**src/rtl/issue_select_rr_pkg.sv**
```systemverilog
// Shared constants and per-queue presets for the issue selectors.
// The wrap helper keeps circular index arithmetic in one place.
package issue_select_rr_pkg;

    localparam int ISSUE_TAG_W  = 5;
    localparam int ALU_DEPTH    = 7;
    localparam int LS_DEPTH     = 8;
    localparam int MD_DEPTH     = 4;
    localparam int MAX_WAKE_LAT = 4;

    typedef enum logic [1:0] {
        QUEUE_ALU = 2'd0,
        QUEUE_LS  = 2'd1,
        QUEUE_MD  = 2'd2
    } queue_kind_e;

    typedef struct packed {
        logic       rr_mode;
        logic [2:0] wake_lat;
        logic [3:0] busy_cyc;
    } queue_cfg_t;

    localparam queue_cfg_t ALU_CFG = '{rr_mode: 1'b0, wake_lat: 3'd1, busy_cyc: 4'd0};
    localparam queue_cfg_t LS_CFG  = '{rr_mode: 1'b0, wake_lat: 3'd1, busy_cyc: 4'd0};
    localparam queue_cfg_t MD_CFG  = '{rr_mode: 1'b1, wake_lat: 3'd1, busy_cyc: 4'd3};

    function automatic queue_cfg_t queue_cfg(input queue_kind_e kind);
        queue_cfg_t cfg;
        case (kind)
            QUEUE_LS: cfg = LS_CFG;
            QUEUE_MD: cfg = MD_CFG;
            default:  cfg = ALU_CFG;
        endcase
        return cfg;
    endfunction

    // Valid only for base < modulus and offset <= modulus.
    function automatic int wrap_add(input int base, input int offset, input int modulus);
        int sum;
        sum = base + offset;
        if (sum >= modulus) begin
            sum = sum - modulus;
        end
        return sum;
    endfunction

endpackage

```
**src/rtl/issue_select_rr_pick.sv**
```systemverilog
// Circular first-one finder: first request not masked, scanning from start
// and wrapping N-1 -> 0.
module pick_first_rr
    import issue_select_rr_pkg::*;
#(
    parameter int N     = 7,
    parameter int IDX_W = $clog2(N)
) (
    input  logic [N-1:0]     req,
    input  logic [IDX_W-1:0] start,
    input  logic [N-1:0]     mask,
    output logic [IDX_W-1:0] idx,
    output logic             valid
);

    logic [N-1:0] cand;

    assign cand = req & ~mask;

    always_comb begin
        logic [IDX_W-1:0] pos;
        idx   = '0;
        valid = 1'b0;
        pos   = '0;
        for (int k = 0; k < N; k++) begin
            pos = IDX_W'(wrap_add(int'(start), k, N));
            if (!valid && cand[pos]) begin
                valid = 1'b1;
                idx   = pos;
            end
        end
    end

endmodule

```
**src/rtl/issue_select_rr.sv**
```systemverilog
// N-entry, P-port issue selector with issued tracking, registered grants,
// delayed destination wakeups and per-port occupancy for non-pipelined units.
module issue_select_rr
    import issue_select_rr_pkg::*;
#(
    parameter int ENTRIES  = 7,
    parameter int PORTS    = 2,
    parameter int TAG_W    = ISSUE_TAG_W,
    parameter int IDX_W    = $clog2(ENTRIES),
    parameter int RR_MODE  = 0,
    parameter int WAKE_LAT = 1,
    parameter int BUSY_CYC = 0
) (
    input  logic                     clk,
    input  logic                     rst,
    input  logic                     flush,
    input  logic [ENTRIES-1:0]       ent_valid,
    input  logic [ENTRIES-1:0]       ent_rdy,
    input  logic [ENTRIES-1:0]       ent_wr,
    input  logic [ENTRIES*TAG_W-1:0] ent_dst,
    input  logic [ENTRIES-1:0]       ent_alloc,
    input  logic [PORTS-1:0]         fu_stall,
    output logic [PORTS-1:0]         grant_en,
    output logic [PORTS*IDX_W-1:0]   grant_idx,
    output logic [ENTRIES-1:0]       grant_vec,
    output logic [PORTS-1:0]         wake_en,
    output logic [PORTS*TAG_W-1:0]   wake_tag
);

    localparam int CNT_W = (BUSY_CYC > 0) ? $clog2(BUSY_CYC + 1) : 1;

    logic [ENTRIES-1:0]     issued;
    logic [ENTRIES-1:0]     elig;
    logic [IDX_W-1:0]       rr_ptr;
    logic [IDX_W-1:0]       scan_start;
    logic [IDX_W-1:0]       last_idx;
    logic [CNT_W-1:0]       busy_cnt [PORTS];
    logic [PORTS-1:0]       avail;
    logic [PORTS-1:0]       sel_en;
    logic [PORTS-1:0]       sel_wr;
    logic [IDX_W-1:0]       sel_idx  [PORTS];
    logic [PORTS*TAG_W-1:0] sel_tag;
    logic [ENTRIES-1:0]     taken    [PORTS+1];
    logic [PORTS-1:0]       pipe_en  [WAKE_LAT+1];
    logic [PORTS*TAG_W-1:0] pipe_tag [WAKE_LAT+1];

    assign elig       = ent_valid & ent_rdy & ~issued & ~ent_alloc;
    assign scan_start = (RR_MODE != 0) ? rr_ptr : '0;
    assign taken[0]   = '0;

    // Each port sees the entries not yet claimed by lower ports; an unavailable
    // port requests nothing, so its would-be entry stays with the next port.
    for (genvar p = 0; p < PORTS; p++) begin : g_port
        logic [ENTRIES-1:0] req;
        logic               wr_bit;
        logic [TAG_W-1:0]   dst;

        assign avail[p] = ~fu_stall[p] & (busy_cnt[p] == '0);
        assign req      = avail[p] ? elig : '0;

        pick_first_rr #(
            .N     (ENTRIES),
            .IDX_W (IDX_W)
        ) u_pick (
            .req   (req),
            .start (scan_start),
            .mask  (taken[p]),
            .idx   (sel_idx[p]),
            .valid (sel_en[p])
        );

        assign taken[p+1] = taken[p] | (sel_en[p] ? (ENTRIES'(1) << sel_idx[p]) : '0);

        always_comb begin
            wr_bit = 1'b0;
            dst    = '0;
            for (int i = 0; i < ENTRIES; i++) begin
                if (sel_idx[p] == IDX_W'(i)) begin
                    wr_bit = ent_wr[i];
                    dst    = ent_dst[i*TAG_W +: TAG_W];
                end
            end
        end

        assign sel_wr[p]                   = sel_en[p] & wr_bit;
        assign sel_tag[p*TAG_W +: TAG_W]   = (sel_en[p] & wr_bit) ? dst : '0;
    end

    // Ports claim entries in scan order, so the highest granting port holds the
    // entry furthest along the scan.
    always_comb begin
        last_idx = '0;
        for (int p = 0; p < PORTS; p++) begin
            if (sel_en[p]) begin
                last_idx = sel_idx[p];
            end
        end
    end

    always_ff @(posedge clk) begin
        if (rst) begin
            issued    <= '0;
            rr_ptr    <= '0;
            grant_en  <= '0;
            grant_idx <= '0;
            grant_vec <= '0;
        end else if (flush) begin
            issued    <= '0;
            grant_en  <= '0;
            grant_idx <= '0;
            grant_vec <= '0;
        end else begin
            issued    <= (issued | taken[PORTS]) & ~ent_alloc;
            grant_en  <= sel_en;
            grant_vec <= taken[PORTS];
            for (int p = 0; p < PORTS; p++) begin
                grant_idx[p*IDX_W +: IDX_W] <= sel_en[p] ? sel_idx[p] : '0;
            end
            if ((RR_MODE != 0) && (|sel_en)) begin
                rr_ptr <= IDX_W'(wrap_add(int'(last_idx), 1, ENTRIES));
            end
        end
    end

    always_ff @(posedge clk) begin
        for (int p = 0; p < PORTS; p++) begin
            if (rst || flush) begin
                busy_cnt[p] <= '0;
            end else if (sel_en[p] && (BUSY_CYC > 0)) begin
                busy_cnt[p] <= CNT_W'(BUSY_CYC);
            end else if (busy_cnt[p] != '0) begin
                busy_cnt[p] <= busy_cnt[p] - CNT_W'(1);
            end
        end
    end

    // Stage 0 lines up with the grant registers; WAKE_LAT more stages follow.
    always_ff @(posedge clk) begin
        if (rst || flush) begin
            for (int s = 0; s <= WAKE_LAT; s++) begin
                pipe_en[s]  <= '0;
                pipe_tag[s] <= '0;
            end
        end else begin
            pipe_en[0]  <= sel_wr;
            pipe_tag[0] <= sel_tag;
            for (int s = 1; s <= WAKE_LAT; s++) begin
                pipe_en[s]  <= pipe_en[s-1];
                pipe_tag[s] <= pipe_tag[s-1];
            end
        end
    end

    assign wake_en  = pipe_en[WAKE_LAT];
    assign wake_tag = pipe_tag[WAKE_LAT];

endmodule

```
**config.mk**
```make
export PLATFORM = asap7
export DESIGN_NAME = issue_select_rr
export DESIGN_NICKNAME = d
export VERILOG_FILES = /design/src/rtl/issue_select_rr_pkg.sv /design/src/rtl/issue_select_rr_pick.sv /design/src/rtl/issue_select_rr.sv
export SDC_FILE = /design/constraint.sdc
export NUM_CORES = 1
export LEC_CHECK = 0
export BUFFER_PORTS_ARGS = -buffer_cell BUFx2_ASAP7_75t_R
export CORE_AREA = 1 1 13 13.2
export CORNER = BC
export CTS_CLUSTER_DIAMETER = 10
export CTS_CLUSTER_SIZE = 16
export DETAILED_ROUTE_END_ITERATION = 16
export DIE_AREA = 0 0 14 14.2
export GPL_TIMING_DRIVEN = 0
export PLACE_DENSITY_LB_ADDON = 0.25
export SLEW_MARGIN = 30
export SYNTH_ARGS = -nofsm -noshare
export SYNTH_HDL_FRONTEND = slang
export SYNTH_SLANG_ARGS = --single-unit
```
**constraint.sdc**
```tcl
# times in ps, capacitances in fF
create_clock -name clk -period 585 [get_ports clk]
set_clock_uncertainty 5 [all_clocks]
set_input_delay 117 -clock clk [delete_from_list [all_inputs] [get_ports clk]]
set_output_delay 117 -clock clk [all_outputs]
set_load 5 [all_outputs]
```
==> results.py <==
metrics = {
    "worst_setup_path": {
        "crit_type": "primary input to flip-flop",
        "crit_arrival_ps": 372,
        "r2r_cells": 10,
        "reg2reg_slack_ps": 286,
        "crit_start": "ent_valid[3]",
        "cp.required_ps": 624,
        "regToRegEndpoint": "pipe_tag[0][7]",
        "end_kind": "flip-flop",
        "start_kind": "primary input",
        "r2r_start": "issued[3]",
        "critPathMaxFanout": 9,
        "crit_end": "pipe_tag[0][7]",
    },
    "floorplanning": {
        "ios": 95,
        "std_cell_rows": 44,
        "start_util_pct": 27.7,
        "die_w_um": 14,
        "core_area_um2": 142,
        "die_area_um2": 199,
        "dieHeight_um": 14.2,
    },
    "timing": {
        "final.setup.tns_ps": 0,
        "drv_slew": 0,
        "slew_headroom_pct": 82.7,
        "fmax_ghz": 3.00,
        "max_slew.worst_pin.slew_ps": 55.4,
        "hold_violations": 0,
        "timing.final.ws_setup_ps": 252,
        "min_period_ps": 333,
        "rsz0062_at_grt": "false",
        "setup-violations-final": 0,
        "fin_crit_sh_pct": 57.0,
    },
    "synthesis": {
        "syn_area_per_cell_um2": 0.128,
        "async_flop_share_pct": 0,
        "synth_fa_ha_area_share_pct": 0,
        "synthXorXnorAreaFrac_pct": 0.815,
        "ys_top_cells_by_area": "DFFHQNx1 35%, AND2x2 8.0%, AO221x1 5.6%",
        "synth_top_flop_cell": "DFFHQNx1",
        "synthSimpleGateAreaFrac_pct": 26.0,
        "syn_inst": 308,
        "ys_ff_latch": 47,
        "synth_top_cell_by_area": "DFFHQNx1",
        "ys_seq_area_share_pct": 34.8,
        "synth-compound-area-share_pct": 28.5,
        "ys_types": 34,
        "synth_comb_area_leader": "compound AO/OA/AOI/OAI gates",
        "syn_nets": 376,
        "synthesis.area_um2": 39.3,
        "yosys_warnings": 1,
        "synthTopCellsByCount": "47 x DFFHQNx1, 47 x INVx1, 36 x AND2x2",
        "synth_top_area_share_pct": 34.8,
    },
    "cells_and_area": {
        "fin_nets": 476,
        "finalInstanceArea_um2": 49.5,
        "drive_gt1_share_pct": 50.1,
        "area_growth_syn_to_layout_pct": 25.8,
        "utilization_pct": 34.9,
        "diodes": 0,
    },
    "place": {
        "placed_area_um2": 48.7,
        "io_buffer_count": 93,
        "globalplace.congestion": 0.549,
        "dp_slack_ps": 199,
        "dp_hpwl_um": 834,
    },
    "pwr": {
        "ir_drop_v": 0.00100,
        "power_uw": 241,
        "leakagePower_uw": 0.0314,
        "powerDensity_nw_per_um2": 4870,
    },
    "global_route": {
        "grt_pass1_vias": 3097,
        "globalRouteOverflowTotal": 0,
        "grt_usage_pct": 6.04,
        "grt_max_degree": 17,
        "grt_pass1_wl_um": 1480,
    },
    "clock_network": {
        "clockBufferDepth": 2,
        "insertion_delay_ps": 45,
        "htreeDepth": 2,
        "cts_tree": "built",
        "clk_pin_slew_ps": 23,
        "cts_root_buf": "BUFx4",
        "cts.sinks": 47,
        "cts_setup_buffers": 0,
        "holdBufCountCts": 0,
        "ctsResizeCount": 0,
        "cts_made_buffers": 5,
    },
    "routing": {
        "wl_m3_um": 462,
        "remaining_drc_errors": 0,
        "wl_um": 988,
        "dr_wl_m4_um": 85,
        "num_vias": 3117,
        "ant_nets": 0,
        "drt_iter0_drc": 117,
        "drt_first_pass_iters": 4,
        "via_per_inst": 6.27,
        "wl_per_cell_um": 1.99,
        "drt-m2-wl_um": 371,
    },
    "outcome": {
        "status": "completed",
    },
    "min_path": {
        "hold_path_class": "flip-flop to flip-flop",
    },
    "flow_run": {
        "cap_violations": 0,
    },
}
placed cells by master (no fill, tap or decap):
cell | Yosys | final
AND3x1 | 18 | 18
NOR3x1 | 1 | 1
BUFx2 | 19 | 112
OR4x1 | 1 | 1
DFFHQNx1 | 47 | 47
INVx6 | 0 | 1
AO33x2 | 2 | 2
BUFx6f | 1 | 1
OA31x2 | 9 | 9
BUFx4 | 0 | 5
AO222x2 | 11 | 11
AO221x1 | 15 | 15
BUFx3 | 3 | 3
NAND3x1 | 1 | 1
AO31x2 | 1 | 1
AO32x1 | 1 | 1
OR2x2 | 1 | 1
INVx5 | 0 | 1
OR3x1 | 9 | 9
OR5x1 | 4 | 4
AND2x4 | 1 | 1
OA21x2 | 8 | 8
TIELOx1 | 1 | 1
AO211x2 | 1 | 1
NOR2x1 | 20 | 20
AO21x1 | 12 | 12
AOI21x1 | 2 | 2
AO22x1 | 1 | 1
INVx3 | 0 | 1
OA33x2 | 3 | 3
XNOR2x2 | 2 | 2
AND2x2 | 36 | 36
INVx1 | 47 | 47
AND5x1 | 4 | 4
AOI211x1 | 5 | 5
NAND2x1 | 11 | 11
OA211x2 | 6 | 6
AND4x1 | 4 | 4
routing by layer:
metal  vias to the layer above  GRT usage [%]  share of wire [%]
M1                        1294              -                  -
M6                           0              0                  0
M7                           -              0                  0
M4                          63           2.51                8.6
M2                        1577           12.2                 38
M5                           0           2.80                7.0
M3                         183           12.0                 47
sequential cells by signal (all words and copies together), names as in the netlist:
register	cells
pipe_tag	20
grant_vec	7
issued	7
grant_idx	6
pipe_en	4
grant_en	2
busy_cnt	1
worst max-delay path: stages:
cell      delay (ps)
BUFx2             13
AND2x4            14
AO33x2            39
OR5x1             44
AOI211x1          18
AND3x1            20
BUFx3             19
AOI211x1          19
AO32x1            31
BUFx6f            15
OA31x2            19
stage by stage:
step | hold WS (ps) | std cells
2_1_floorplan | 27.8 | 308
3_3_place_gp | 27.9 | 489
3_5_place_dp | 28.1 | 489
4_1_cts | 27.1 | 497
5_1_grt | 28.2 | 497
6_report | 26.7 | 497
logic make-up after synthesis:
logic type             Yosys count
buffers and inverters           70
XOR/XNOR                         2
AO/OA/AOI/OAI                   77
AND/OR/NAND/NOR                111
other                            1
flip-flops                      47
layout make-up:
type,instances,area (um^2)
tie cells,1,0.0437
well taps,88,2.57
flip-flops and latches,47,13.7
plain buffers,23,1.79
clock buffers,5,0.510
inverters,47,2.06
repair buffers,93,6.78
clock inverters,3,0.292
fillers,712,92.3
multi-input cells,190,21.7
power by group:
part / switching, uW / internal (uW) / total [uW]
clock: 45.4 / 24.7 / 70.1
sequential: 0.675 / 122 / 123
combinational: 24.3 / 24.0 / 48.3
how the worst min path moves through the flow:
stage | from | endpoint | slack, ps | cells after the start
floorplan | pipe_en[0][0] | pipe_en[0][2] | 28 | 1
global placement | pipe_tag[0][8] | pipe_tag[0][18] | 28 | 1
detailed placement | pipe_tag[0][7] | pipe_tag[0][17] | 28 | 1
CTS | pipe_tag[0][5] | pipe_tag[0][15] | 27 | 1
global route | pipe_en[0][0] | pipe_en[0][2] | 28 | 1
finish | pipe_tag[0][5] | pipe_tag[0][15] | 27 | 1
Note: power is estimated with default switching activity, not from simulation.
